===== src/rtl/mem_wb_stage_pkg.sv =====
// Shared widths, watchdog width and FSM state encoding for the memory /
// write-back stage.
package mem_wb_stage_pkg;

    localparam int REGISTER_LEN    = 32;
    localparam int REG_ADDRESS_LEN = 4;
    localparam int WDOG_WIDTH      = 8;

    typedef enum logic {
        MEM_WB_IDLE   = 1'b0,
        MEM_WB_ACCESS = 1'b1
    } mem_wb_state_t;

endpackage


===== src/rtl/mem_wb_stage_if.sv =====
// Data-memory request/acknowledge bus. The stage is the master, the external
// memory (with arbitrary wait states) is the slave.
interface mem_wb_stage_if
    import mem_wb_stage_pkg::*;
();

    logic                    mem_req;
    logic                    mem_we;
    logic [REGISTER_LEN-1:0] mem_addr;
    logic [REGISTER_LEN-1:0] mem_wdata;
    logic [REGISTER_LEN-1:0] mem_rdata;
    logic                    mem_ack;

    modport master (
        output mem_req, mem_we, mem_addr, mem_wdata,
        input  mem_rdata, mem_ack
    );

    modport slave (
        input  mem_req, mem_we, mem_addr, mem_wdata,
        output mem_rdata, mem_ack
    );

endinterface


===== src/rtl/mem_wb_stage_wb_register.sv =====
// Register-file write port register: loads a new data/address/enable triple
// every cycle (a bubble is simply en=0) and clears asynchronously.
module wb_register
    import mem_wb_stage_pkg::*;
(
    input  logic                       clk,
    input  logic                       rst,
    input  logic [REGISTER_LEN-1:0]    data_d,
    input  logic [REG_ADDRESS_LEN-1:0] address_d,
    input  logic                       en_d,
    output logic [REGISTER_LEN-1:0]    data_q,
    output logic [REG_ADDRESS_LEN-1:0] address_q,
    output logic                       en_q
);

    // Unconditional load every edge; active-low reset clears the port.
    always_ff @(posedge clk or negedge rst) begin
        if (!rst) begin
            data_q    <= '0;
            address_q <= '0;
            en_q      <= 1'b0;
        end else begin
            data_q    <= data_d;
            address_q <= address_d;
            en_q      <= en_d;
        end
    end

endmodule


===== src/rtl/mem_wb_stage.sv =====
// Memory-access / write-back stage: ALU results pass straight to the register
// file write port, loads and stores go through the req/ack memory bus while
// the upstream pipeline is stalled, and a watchdog aborts hung accesses.
module mem_wb_stage
    import mem_wb_stage_pkg::*;
#(
    parameter int MEM_TIMEOUT = 255
) (
    input  logic                       clk,
    input  logic                       rst,
    input  logic                       exe_wb_en,
    input  logic                       exe_mem_read,
    input  logic                       exe_mem_write,
    input  logic [REGISTER_LEN-1:0]    exe_alu_result,
    input  logic [REGISTER_LEN-1:0]    exe_store_value,
    input  logic [REG_ADDRESS_LEN-1:0] exe_dest,
    output logic                       stall,
    mem_wb_stage_if.master             mem,
    output logic [REGISTER_LEN-1:0]    reg_file_wb_data,
    output logic [REG_ADDRESS_LEN-1:0] reg_file_wb_address,
    output logic                       reg_file_wb_en,
    output logic                       mem_error
);

    // The abort fires on the MEM_TIMEOUT-th ACCESS cycle without an ack.
    localparam logic [WDOG_WIDTH-1:0] TIMEOUT_LAST = WDOG_WIDTH'(MEM_TIMEOUT - 1);
    localparam logic [WDOG_WIDTH-1:0] TIMEOUT_MAX  = WDOG_WIDTH'(MEM_TIMEOUT);

    mem_wb_state_t               state_q, state_d;
    logic [WDOG_WIDTH-1:0]       cnt_q, cnt_d;
    logic                        req_q, req_d;
    logic                        we_q, we_d;
    logic [REGISTER_LEN-1:0]     addr_q, addr_d;
    logic [REGISTER_LEN-1:0]     wdata_q, wdata_d;
    logic [REG_ADDRESS_LEN-1:0]  dest_q, dest_d;
    logic                        wb_en_cap_q, wb_en_cap_d;
    logic                        is_read_q, is_read_d;
    logic                        error_q, error_d;

    logic [REGISTER_LEN-1:0]     wb_data_d;
    logic [REG_ADDRESS_LEN-1:0]  wb_addr_d;
    logic                        wb_en_d;
    logic                        stall_int;

    // Next-state, captured-access and write-back selection; bubbles by default.
    always_comb begin
        state_d     = state_q;
        cnt_d       = cnt_q;
        req_d       = req_q;
        we_d        = we_q;
        addr_d      = addr_q;
        wdata_d     = wdata_q;
        dest_d      = dest_q;
        wb_en_cap_d = wb_en_cap_q;
        is_read_d   = is_read_q;
        error_d     = 1'b0;
        wb_data_d   = '0;
        wb_addr_d   = '0;
        wb_en_d     = 1'b0;
        stall_int   = 1'b0;

        case (state_q)
            MEM_WB_IDLE: begin
                if (exe_mem_read || exe_mem_write) begin
                    stall_int   = 1'b1;
                    state_d     = MEM_WB_ACCESS;
                    cnt_d       = '0;
                    req_d       = 1'b1;
                    we_d        = exe_mem_write;
                    addr_d      = exe_alu_result;
                    wdata_d     = exe_store_value;
                    dest_d      = exe_dest;
                    wb_en_cap_d = exe_wb_en;
                    is_read_d   = exe_mem_read;
                end else begin
                    wb_en_d   = exe_wb_en;
                    wb_data_d = exe_alu_result;
                    wb_addr_d = exe_dest;
                end
            end
            MEM_WB_ACCESS: begin
                if (mem.mem_ack) begin
                    state_d = MEM_WB_IDLE;
                    req_d   = 1'b0;
                    we_d    = 1'b0;
                    if (is_read_q) begin
                        wb_en_d   = wb_en_cap_q;
                        wb_data_d = mem.mem_rdata;
                        wb_addr_d = dest_q;
                    end
                end else if (cnt_q == TIMEOUT_LAST) begin
                    state_d = MEM_WB_IDLE;
                    req_d   = 1'b0;
                    we_d    = 1'b0;
                    error_d = 1'b1;
                end else begin
                    stall_int = 1'b1;
                    cnt_d     = (cnt_q == TIMEOUT_MAX) ? cnt_q : cnt_q + 1'b1;
                end
            end
            default: state_d = MEM_WB_IDLE;
        endcase
    end

    // State, watchdog and memory-bus registers with asynchronous clear.
    always_ff @(posedge clk or negedge rst) begin
        if (!rst) begin
            state_q     <= MEM_WB_IDLE;
            cnt_q       <= '0;
            req_q       <= 1'b0;
            we_q        <= 1'b0;
            addr_q      <= '0;
            wdata_q     <= '0;
            dest_q      <= '0;
            wb_en_cap_q <= 1'b0;
            is_read_q   <= 1'b0;
            error_q     <= 1'b0;
        end else begin
            state_q     <= state_d;
            cnt_q       <= cnt_d;
            req_q       <= req_d;
            we_q        <= we_d;
            addr_q      <= addr_d;
            wdata_q     <= wdata_d;
            dest_q      <= dest_d;
            wb_en_cap_q <= wb_en_cap_d;
            is_read_q   <= is_read_d;
            error_q     <= error_d;
        end
    end

    wb_register u_wb_register (
        .clk       (clk),
        .rst       (rst),
        .data_d    (wb_data_d),
        .address_d (wb_addr_d),
        .en_d      (wb_en_d),
        .data_q    (reg_file_wb_data),
        .address_q (reg_file_wb_address),
        .en_q      (reg_file_wb_en)
    );

    assign stall         = rst & stall_int;
    assign mem_error     = error_q;
    assign mem.mem_req   = req_q;
    assign mem.mem_we    = we_q;
    assign mem.mem_addr  = addr_q;
    assign mem.mem_wdata = wdata_q;

endmodule


===== src/flat_wrapper.sv =====
// flat-port wrapper written by rule: the top's interface ports become plain ports
module mem_wb_stage_flat import mem_wb_stage_pkg::*;
#(
    parameter int MEM_TIMEOUT = 255
)
  (clk, rst, exe_wb_en, exe_mem_read, exe_mem_write, exe_alu_result, exe_store_value, exe_dest, stall, reg_file_wb_data, reg_file_wb_address, reg_file_wb_en, mem_error, mem_mem_req, mem_mem_we, mem_mem_addr, mem_mem_wdata, mem_mem_rdata, mem_mem_ack);
  mem_wb_stage_if mem_i ();
  input  logic clk;
  input  logic rst;
  input  logic exe_wb_en;
  input  logic exe_mem_read;
  input  logic exe_mem_write;
  input  logic [REGISTER_LEN-1:0] exe_alu_result;
  input  logic [REGISTER_LEN-1:0] exe_store_value;
  input  logic [REG_ADDRESS_LEN-1:0] exe_dest;
  output logic stall;
  output logic [REGISTER_LEN-1:0] reg_file_wb_data;
  output logic [REG_ADDRESS_LEN-1:0] reg_file_wb_address;
  output logic reg_file_wb_en;
  output logic mem_error;
  output wire logic [$bits(mem_i.mem_req)-1:0] mem_mem_req;
  output wire logic [$bits(mem_i.mem_we)-1:0] mem_mem_we;
  output wire logic [$bits(mem_i.mem_addr)-1:0] mem_mem_addr;
  output wire logic [$bits(mem_i.mem_wdata)-1:0] mem_mem_wdata;
  input wire logic [$bits(mem_i.mem_rdata)-1:0] mem_mem_rdata;
  input wire logic [$bits(mem_i.mem_ack)-1:0] mem_mem_ack;
  assign mem_mem_req = mem_i.mem_req;
  assign mem_mem_we = mem_i.mem_we;
  assign mem_mem_addr = mem_i.mem_addr;
  assign mem_mem_wdata = mem_i.mem_wdata;
  assign mem_i.mem_rdata = mem_mem_rdata;
  assign mem_i.mem_ack = mem_mem_ack;
  mem_wb_stage #(.MEM_TIMEOUT(MEM_TIMEOUT)) u_core (.clk(clk), .rst(rst), .exe_wb_en(exe_wb_en), .exe_mem_read(exe_mem_read), .exe_mem_write(exe_mem_write), .exe_alu_result(exe_alu_result), .exe_store_value(exe_store_value), .exe_dest(exe_dest), .stall(stall), .mem(mem_i), .reg_file_wb_data(reg_file_wb_data), .reg_file_wb_address(reg_file_wb_address), .reg_file_wb_en(reg_file_wb_en), .mem_error(mem_error));
endmodule

===== config.mk =====
export PLATFORM = asap7
export DESIGN_NAME = mem_wb_stage_flat
export DESIGN_NICKNAME = d
export VERILOG_FILES = /design/src/rtl/mem_wb_stage_pkg.sv /design/src/rtl/mem_wb_stage_if.sv /design/src/rtl/mem_wb_stage_wb_register.sv /design/src/rtl/mem_wb_stage.sv /design/src/flat_wrapper.sv
export SDC_FILE = /design/constraint.sdc
export NUM_CORES = 1
export LEC_CHECK = 0
export BUFFER_PORTS_ARGS = -buffer_cell BUFx2_ASAP7_75t_R
export CORE_ASPECT_RATIO = 1.25
export CORE_MARGIN = 1
export CORE_UTILIZATION = 30
export CORNER = BC
export CTS_BUF_LIST = BUFx8_ASAP7_75t_R
export CTS_CLUSTER_DIAMETER = 30
export DETAILED_ROUTE_END_ITERATION = 10
export PLACE_DENSITY = 0.57
export RECOVER_POWER = 25
export SLEW_MARGIN = 20
export SYNTH_ARGS = -nofsm -noshare
export SYNTH_HDL_FRONTEND = slang
export SYNTH_SLANG_ARGS = --single-unit

===== constraint.sdc =====
# times in ps, capacitances in fF
create_clock -name clk -period 380 [get_ports clk]
set_input_delay 38 -clock clk [delete_from_list [all_inputs] [get_ports clk]]
set_output_delay 38 -clock clk [all_outputs]
set_load 2 [all_outputs]

==> metrics.txt, run 1 <==
outcome=complete, no violations; TritonCTS clock tree=done; Tot GR Track Use=0.0701; worst setup margin=between 80 and 90 ps; P_leak=44.4 nW; chip width=16.0 um; Pre-antenna DRT Iters=2; leading area contributor after synthesis=DFFASRHQNx1; Post-Route WL=around 1.8 mm; largest net degree at the start of global routing=between 70 and 80; H-tree depth=4; Seq/Total Area, Yosys=0.613; fin crit share=0.776; crit start category=flip-flop; commonest cells after routing, fill and taps aside=227 x BUFx2, 119 x INVx1, 119 x DFFASRHQNx1, 119 x TIEHIx1, 70 x AO21x1; routed vias/inst=5.73; r2r setup slk=119 ps; Critical Path RT=342 ps; CP endpoint kind=output pin; HPWL after DPL=1.26 mm; yosys warns=1; Distinct cells, synth=26; Post-Syn Area per Cell=roughly 0.15 um^2; Slew HR=0.210; setup_tns=0 ps; Area Growth Syn to Fin=38.0%; FP Rows=64; nets=932; Yosys top cell area share=0.613; Sink Count=around 120; worst-path fanout max=38; Hold Path Depth=2; Worst R2R Start=u_core.state_q; hold_sp=mem_mem_rdata[10]; endpoints failing setup=0; I/O Pins=211; compound-gate portion of the synthesized area=0.167; # resized after CTS=0; Fmax=~3400 MHz; GRT overflow=0; Setup WS pre-CTS=126 ps; unrepaired setup endpoints after global routing=false; wire per inst=between 1.5 and 2 um; Crit Path Category=reg -> out; Finished Layout Cells=just under 1000; first-pass GRT wire length=2.76 mm; Final Skew=between 2 and 2.5 ps; die height=19.5 um; core area=241 um^2; Worst Hold Path EP=u_core.u_wb_register.data_q[10]; DR vias=5536; reg2reg end=u_core.mem.mem_addr[30]; max-cap viol count=0; Initial DRC Count=90; simple-gate share of the synthesized area=0.115; commonest non-fill, non-tap cell in the layout=BUFx2; Post-route DRC=0; clock buffer depth=2; flops & latches, synth=approximately 120; Clock transition at path regs=11 ps; Synth Instances=484; Adder-Cell Fraction of Synth Area=0; largest family of logic cells by synthesized area=compound AO/OA/AOI/OAI gates; initial core utilization=0.306; antenna fix cells=0; DIE AREA=312 um^2; GPL Wtd Cong=0.539; WP data arrival=257 ps; PortBufs=210; share of cells above drive strength 1=0.415; Post-Syn Area=approximately 74 um^2; Routed Antenna Nets=0; dominant cells by area after synthesis=DFFASRHQNx1 61%, AO21x1 8.3%, AND2x2 8.1%; final-report hold violation count=0; HP Class=in -> reg; number of global-route vias before repair=~5300; Slew Limit Fails=0; placed cells=approximately 920; Worst-Skew Late Latency=46 ps; worst slew pin tran=253 ps; Power Total=1.62 mW; cts bufs inserted=17; Root Buffer=BUFx8; xor/xnor share of the synthesized area=0.00456; Pwr per Cell Area=15900 mW/mm^2; worst r2r path cells=5; min Tclk post-route=295 ps; maximum VDD drop=about 0.0036 V
per-stage QoR:
stage	instance area, um^2	hold WS (ps)	util
finish	101	2.52	0.422
global route	101	0.191	0.422
CTS	101	0.0341	0.418
detailed placement	96.3	38.7	0.400
global placement	96.3	38.1	0.400
floorplan	78.7	21.1	-
flip-flops by register name, indices dropped and copies added, names as in the netlist:
signal and cells:
u_core.cnt_q 8, u_core.dest_q 4, u_core.is_read_q 1, u_core.mem.mem_addr 32
u_core.mem.mem_req 1, u_core.mem.mem_wdata 32, u_core.mem.mem_we 1, u_core.mem_error 1
u_core.state_q 1, u_core.u_wb_register.address_q 4, u_core.u_wb_register.data_q 32, u_core.u_wb_register.en_q 1
u_core.wb_en_cap_q 1
kinds of logic (layout without fill, tap and decap cells):
group | Yosys count | after routing
XOR/XNOR | 2 | 2
AND/OR/NAND/NOR | 94 | 94
other | 1 | 119
AO/OA/AOI/OAI | 123 | 123
flip-flops | 119 | 119
buffers and inverters | 145 | 381
how the worst max path moves through the flow:
| stage | cells past startpoint | endpoint | start | slack [ps] |
|---|---|---|---|---|
| global placement | 5 | u_core.mem.mem_wdata[4] | u_core.state_q | 129 |
| global route | 5 | stall | u_core.state_q | 73 |
| CTS | 5 | stall | u_core.state_q | 82 |
| detailed placement | 5 | u_core.mem.mem_addr[30] | u_core.state_q | 126 |
| finish | 5 | stall | u_core.state_q | 85 |
| floorplan | 4 | stall | u_core.cnt_q[1] | 192 |
timing repair:
action	CTS	global route
hold endpoints to repair	4	12
hold buffers	4	12
setup buffers	0	0
Yosys cell counts (all sizes together):
library cell and instances:
OAI21 3, NAND2 3, AOI21 3, INV 117
XNOR2 2, NOR2 4, AOI211 2, AND3 5
AND2 69, AO32 38, OR2 3, TIEHI 1
AO21 72, OR3 9, OA21 5, BUF 28
OR4 1, DFFASRHQN 119
final cells by class:
class / instances / area (um^2)
clock buffer: 19 / 3.32
clock inverter: 12 / 0.758
fill: 1284 / 139
inverter: 117 / 5.13
multi-input combinational: 219 / 21.1
sequential: 119 / 45.1
tap: 128 / 3.73
tie: 119 / 5.21
timing repair buffer: 233 / 17.1
critical path: stages (launching register included):
cell,delay [ps]
DFFASRHQNx1,60
BUFx3,41
OA21x2,42
AO21x2,27
AND2x2,14
BUFx2,16
per-layer routing:
layer | share of wire | GRT usage | vias up | wire (um)
M7 | 0 | 0 | - | 0
M6 | 0 | 0 | 0 | 0
M5 | 0.075 | 0.0374 | 0 | 133
M4 | 0.094 | 0.0349 | 115 | 167
M3 | 0.44 | 0.126 | 363 | 787
M2 | 0.39 | 0.150 | 2962 | 687
M1 | - | - | 2096 | -
report_power, final:
group          internal, mW  switching, mW  total [mW]
logic                 0.269          0.308       0.577
registers             0.571         0.0466       0.618
clock network         0.236          0.186       0.422
total                  1.08          0.540        1.62
No activity file was read; power rests on OpenSTA's default activity.
==> run 2, diff against run 1 <==
Settings changed: PLACE_DENSITY 0.57 to 0.59.
Clock period 380 ps to 270 ps, I/O delays scaled along.
==> run 2 against run 1 <==
  * Power is 43% higher
  * Critical path depth did not move
  * Worst setup slack got worse by 62 ps
  * Die area unchanged
  * Flip-flop and latch count unchanged
  * Cell area increased by 4.4%
  * Via count rose by 5.4%
  * Non-clock buffer count is 61 higher
  * Critical path type unchanged
==> metrics.txt, run 2 (same netlist as run 1, synthesis figures left out) <==
cts bufs inserted=17 (unchanged); Final Skew=2.78 ps (+0.614 ps); TritonCTS clock tree=done; Post-CTS Setup Bufs=0 (unchanged); # resized after CTS=0 (unchanged); DR vias=5836 (+5.4%); Power Total=2.32 mW (+43%); HP Class=in -> reg; Pre-antenna DRT Iters=3 (+1); worst path buffer plus inverter count=1 (-1); Psw=0.772 mW (+43%); Core Util, Final=0.440 (+0.0187); Clk network pwr share=0.256 (-0.005); Seq pwr share=0.374 (-0.008); final-report hold violation count=0 (unchanged); GRT overflow=0 (unchanged); share of cells above drive strength 1=0.456 (+0.0408); core area=241 um^2 (unchanged); initial core utilization=0.306 (unchanged); FP Rows=64 (unchanged); commonest non-fill, non-tap cell in the layout=BUFx2; Hold Path Depth=3 (+1); HPWL after DPL=1.30 mm (+3.2%); Worst R2R Start=u_core.state_q; Slowest cell on crit path=DFFASRHQNx1; Worst-Skew Late Latency=47 ps (about the same); P_leak=47.5 nW (+6.9%); antenna fix cells=0 (unchanged); worst slew pin tran=214 ps (-38.6 ps); Critical Path RT=243 ps (-99 ps); commonest cells after routing, fill and taps aside=287 x BUFx2, 119 x DFFASRHQNx1, 119 x TIEHIx1; switch share=0.333 (-0.000858); clock buffer depth=2 (unchanged); r2r setup slk=62 ps (-57 ps); CP endpoint kind=output pin; setup_tns=0 ps (unchanged); max-cap viol count=0 (unchanged); maximum VDD drop=0.00396 V (+9.1%); hold_sp=exe_store_value[16]; WP data arrival=220 ps (-37 ps); first-pass GRT wire length=2.88 mm (+4.6%); chip width=16.0 um (unchanged); Pwr per Cell Area=21900 mW/mm^2 (+37%); crit start category=flip-flop; number of global-route vias before repair=5657 (+6.5%); Clock transition at path regs=12 ps (about the same); I/O Pins=211 (unchanged); min Tclk post-route=about 250 ps; fin crit share=0.914; unrepaired setup endpoints after global routing=false; reg2reg end=u_core.u_wb_register.data_q[21]; Fmax=4050 MHz; wire per inst=1.80 um (-2.2%); PortBufs=210 (unchanged); Sink Count=119 (unchanged); Slew Limit Fails=0 (unchanged); Post-Route WL=1.85 mm (+4.0%); worst r2r path cells=5 (unchanged); Slew HR=0.331 (+0.121); Routed Antenna Nets=0 (unchanged); worst-path fanout max=4 (-89%); largest net degree at the start of global routing=63 (-16%); endpoints failing setup=0 (unchanged); Initial DRC Count=130 (+44%); CP delay by family, top=simple AND/OR/NAND/NOR gates; CTS hold repair buffers=75 (+71); Largest stage delay, worst path=52 ps (-8 ps); nets=993 (+6.5%); outcome=complete, no violations; routed vias/inst=5.68 (-0.84%); DIE AREA=312 um^2 (unchanged); CP Cell Sequence=OR4x2 > OR3x1 > AO21x2 > AND2x2 > BUFx2; die height=19.5 um (unchanged); GPL Wtd Cong=0.544 (+0.95%); Post-route DRC=0 (unchanged); Area Growth Syn to Fin=44.1%; Crit Path Category=reg -> out; Worst Hold Path EP=u_core.mem.mem_wdata[16]; Tot GR Track Use=0.0730 (+0.00290); Root Buffer=BUFx8; Int Pwr=1.55 mW (+43%); combinational share of power=0.369 (+0.012); H-tree depth=4 (unchanged)
## run 2: area by class of cell
cell class | count | area, um^2
Clock buffer | 19 | 3.32
Clock inverter | 12 | 0.744
Fill cell | 1318 | 135
Inverter | 117 | 5.13
Multi-Input combinational cell | 219 | 21.1
Sequential cell | 119 | 45.1
Tap cell | 128 | 3.73
Tie cell | 119 | 5.21
Timing Repair Buffer | 294 | 21.7
## run 2: worst max path at each step
stage | cells after the start | slack (ps) | startpoint | to
3_5_place_dp | 4 | 69 | u_core.state_q | u_core.cnt_q[2]
5_1_grt | 5 | 15 | u_core.cnt_q[1] | stall
4_1_cts | 5 | 21 | u_core.cnt_q[1] | stall
2_1_floorplan | 4 | 93 | u_core.cnt_q[1] | stall
6_report | 5 | 23 | u_core.cnt_q[1] | stall
3_3_place_gp | 4 | 68 | u_core.state_q | u_core.cnt_q[3]
## run 2: routing by layer
| layer | share of wire | vias to the layer above | track usage | wire length (um) |
|---|---|---|---|---|
| M1 | - | 2218 | - | - |
| M2 | 0.35 | 3132 | 0.139 | 640 |
| M3 | 0.49 | 352 | 0.149 | 899 |
| M4 | 0.092 | 134 | 0.0346 | 170 |
| M5 | 0.074 | 0 | 0.0370 | 137 |
| M6 | 0 | 0 | 0 | 0 |
| M7 | 0 | - | 0 | 0 |
## run 2: worst min-delay path: cells and delay by family
kind,cells,cell delay (ps)
compound gates,1,12
buf+inv,1,10
simple gates,1,13
## run 2: power groups by stage
stage	registers [mW]	clock network (mW)	logic, mW
floorplan	0.872	0	0.548
global placement	0.877	0	0.822
detailed placement	0.879	0	0.824
CTS	0.868	0.607	0.867
global route	0.876	0.626	0.904
finish	0.867	0.594	0.856
## run 2: stage by stage
step           instance area (um^2)  hold WS [ps]  std cells  setup slack (ps)
2_1_floorplan                  78.7          10.1        602              93.5
6_report                        106          2.63       1027              23.1
3_5_place_dp                   96.5          38.3        921              69.4
3_3_place_gp                   96.5          38.5        921              68.4
4_1_cts                         106         0.340       1027              20.8
5_1_grt                         106         0.107       1027              15.3
==> run 3, diff against run 2 <==
Settings changed: CORE_UTILIZATION 30 to 47, PLACE_DENSITY 0.59 to 0.82.
==> run 3 against run 2 <==
  * The flow now finishes with violations (max-capacitance violations, max-slew violations)
  * Critical path depth unchanged
  * Cell area down 0.63%
  * Die area down 32%
  * Count of clock-buffer cells in the layout up 2
  * Power up 1.5%
  * Flip-flop and latch count unchanged
==> metrics.txt, run 3 (same netlist as run 1, synthesis figures left out) <==
DIE AREA=211 um^2 (-32%); CP endpoint kind=output pin; chip width=13.2 um (-18%); Area Growth Syn to Fin=43.2%; die height=16.0 um (-18%); wire per inst=1.79 um (-0.37%); Worst Hold Path EP=u_core.mem.mem_wdata[1]; maximum VDD drop=0.0101 V (+160%); PortBufs=210 (unchanged); P_leak=47.7 nW (+0.35%); I/O Pins=211 (unchanged); unrepaired setup endpoints after global routing=false; H-tree depth=4 (unchanged); Post-Route WL=1.79 mm (-3.1%); placed cells=896 (-2.7%); HP Class=in -> reg; worst slew pin tran=468 ps (+254 ps); antenna fix cells=0 (unchanged); commonest cells after routing, fill and taps aside=283 x BUFx2, 119 x DFFASRHQNx1, 119 x TIEHIx1; Pwr per Cell Area=22300 mW/mm^2 (+2.1%); r2r setup slk=60 ps (-2 ps); Finished Layout Cells=999 (-2.7%); DR vias=6004 (+2.9%); Post-CTS Setup Bufs=0 (unchanged); Critical Path RT=243 ps (about the same); GRT overflow=0 (unchanged); commonest non-fill, non-tap cell in the layout=BUFx2; Hold Path Depth=3 (unchanged); FP Rows=51 (-20%); Crit Path Category=reg -> out; # resized after CTS=0 (unchanged); cts bufs inserted=17 (unchanged); WP data arrival=221 ps (about the same); worst-path fanout max=25 (+21); core area=153 um^2 (-36%); outcome=complete, but fails checks; failing checks=max-capacitance violations, max-slew violations; Post-route DRC=0 (unchanged); Initial DRC Count=130 (unchanged); clock buffer depth=2 (unchanged); crit start category=flip-flop; worst r2r path cells=6 (+1); Tot GR Track Use=0.105 (+0.0320); routed vias/inst=6.01 (+5.8%); Routed Antenna Nets=0 (unchanged); TritonCTS clock tree=done; Final Skew=3.14 ps (+0.367 ps); first-pass GRT wire length=2.86 mm (-0.90%); Slew HR=-0.463 (-0.794); Worst-Skew Late Latency=46 ps (about the same); hold_sp=exe_store_value[1]; min Tclk post-route=248 ps (+1.29 ps); reg2reg end=u_core.cnt_q[6]; Pre-antenna DRT Iters=4 (+1); GPL Wtd Cong=0.543 (-0.17%); largest net degree at the start of global routing=120 (+90%); setup_tns=0 ps (unchanged); Worst R2R Start=u_core.state_q; worst setup path startpoint=u_core.state_q; Clock transition at path regs=13 ps (about the same); max-cap viol count=1 (+1); share of cells above drive strength 1=0.455 (-0.00121); fin crit share=0.919 (+0.00479); endpoints failing setup=0 (unchanged); final hold slack=1.90 ps (-0.735 ps); Fmax=4030 MHz (-0.52%); HPWL after DPL=1.21 mm (-6.4%); initial core utilization=0.480 (+0.175); Root Buffer=BUFx8; number of global-route vias before repair=5968 (+5.5%); Slew Limit Fails=120 (+120); final-report hold violation count=0 (unchanged); nets=991 (-0.20%); Sink Count=119 (unchanged)
==> run 3: cell types whose count changed in the layout (fill, tap and decap cells not counted), sizes merged <==
| cell | delta |
|---|---|
| INV | -2 |
==> run 3: where the power goes <==
part           leakage, nW  internal, mW  switching [mW]  total (mW)
Clock                 3.60         0.363           0.258       0.621
Sequential            13.3         0.806          0.0684       0.875
Combinational         30.8         0.409           0.447       0.856
==> run 3: stage by stage <==
step / power (mW) / cell area, um^2 / utilization / setup slack (ps)
finish: 2.35 / 105 / 0.688 / 21.8
floorplan: 1.42 / 78.7 / - / 93.5
detailed placement: 1.70 / 95.8 / 0.626 / 66.0
global placement: 1.69 / 95.8 / 0.626 / 68.1
global route: 2.43 / 105 / 0.688 / 16.5
CTS: 2.36 / 105 / 0.688 / 21.8
==> run 3: worst max-delay path by stage <==
stage	to	cells after the start	slack [ps]
final	stall	5	22
after global routing	stall	5	16
after CTS	stall	5	22
after detailed placement	u_core.cnt_q[6]	6	66
after global placement	u_core.cnt_q[6]	6	68
after floorplan	stall	4	93
==> run 3: layer usage <==
layer  track usage  routed length (um)  vias up
M7               0                   0        -
M6               0                   0        0
M5          0.0508                 122        2
M4          0.0387                 199      136
M3           0.215                 895      474
M2           0.214                 572     3178
M1               -                   -     2214
==> run 3: repair_timing <==
item / CTS / global route
setup endpoints to repair: 0 / 0
hold buffers: 72 / 0
hold endpoints to repair: 40 / 0
==> run 3: area by class of cell <==
cell class | instances | area [um^2]
clock inverter | 10 | 0.656
clock buffer | 21 | 3.67
fill | 760 | 47.9
multi-input combinational | 219 | 21.1
timing repair buffer | 292 | 21.5
inverter | 117 | 5.13
tie | 119 | 5.21
tap | 102 | 2.97
sequential | 119 | 45.1
==> run 3: worst max-delay path, stage by stage (launching register included) <==
cell,delay [ps]
DFFASRHQNx1,61
BUFx3,36
NOR2x1,22
AO21x2,24
AND2x2,15
BUFx2,15
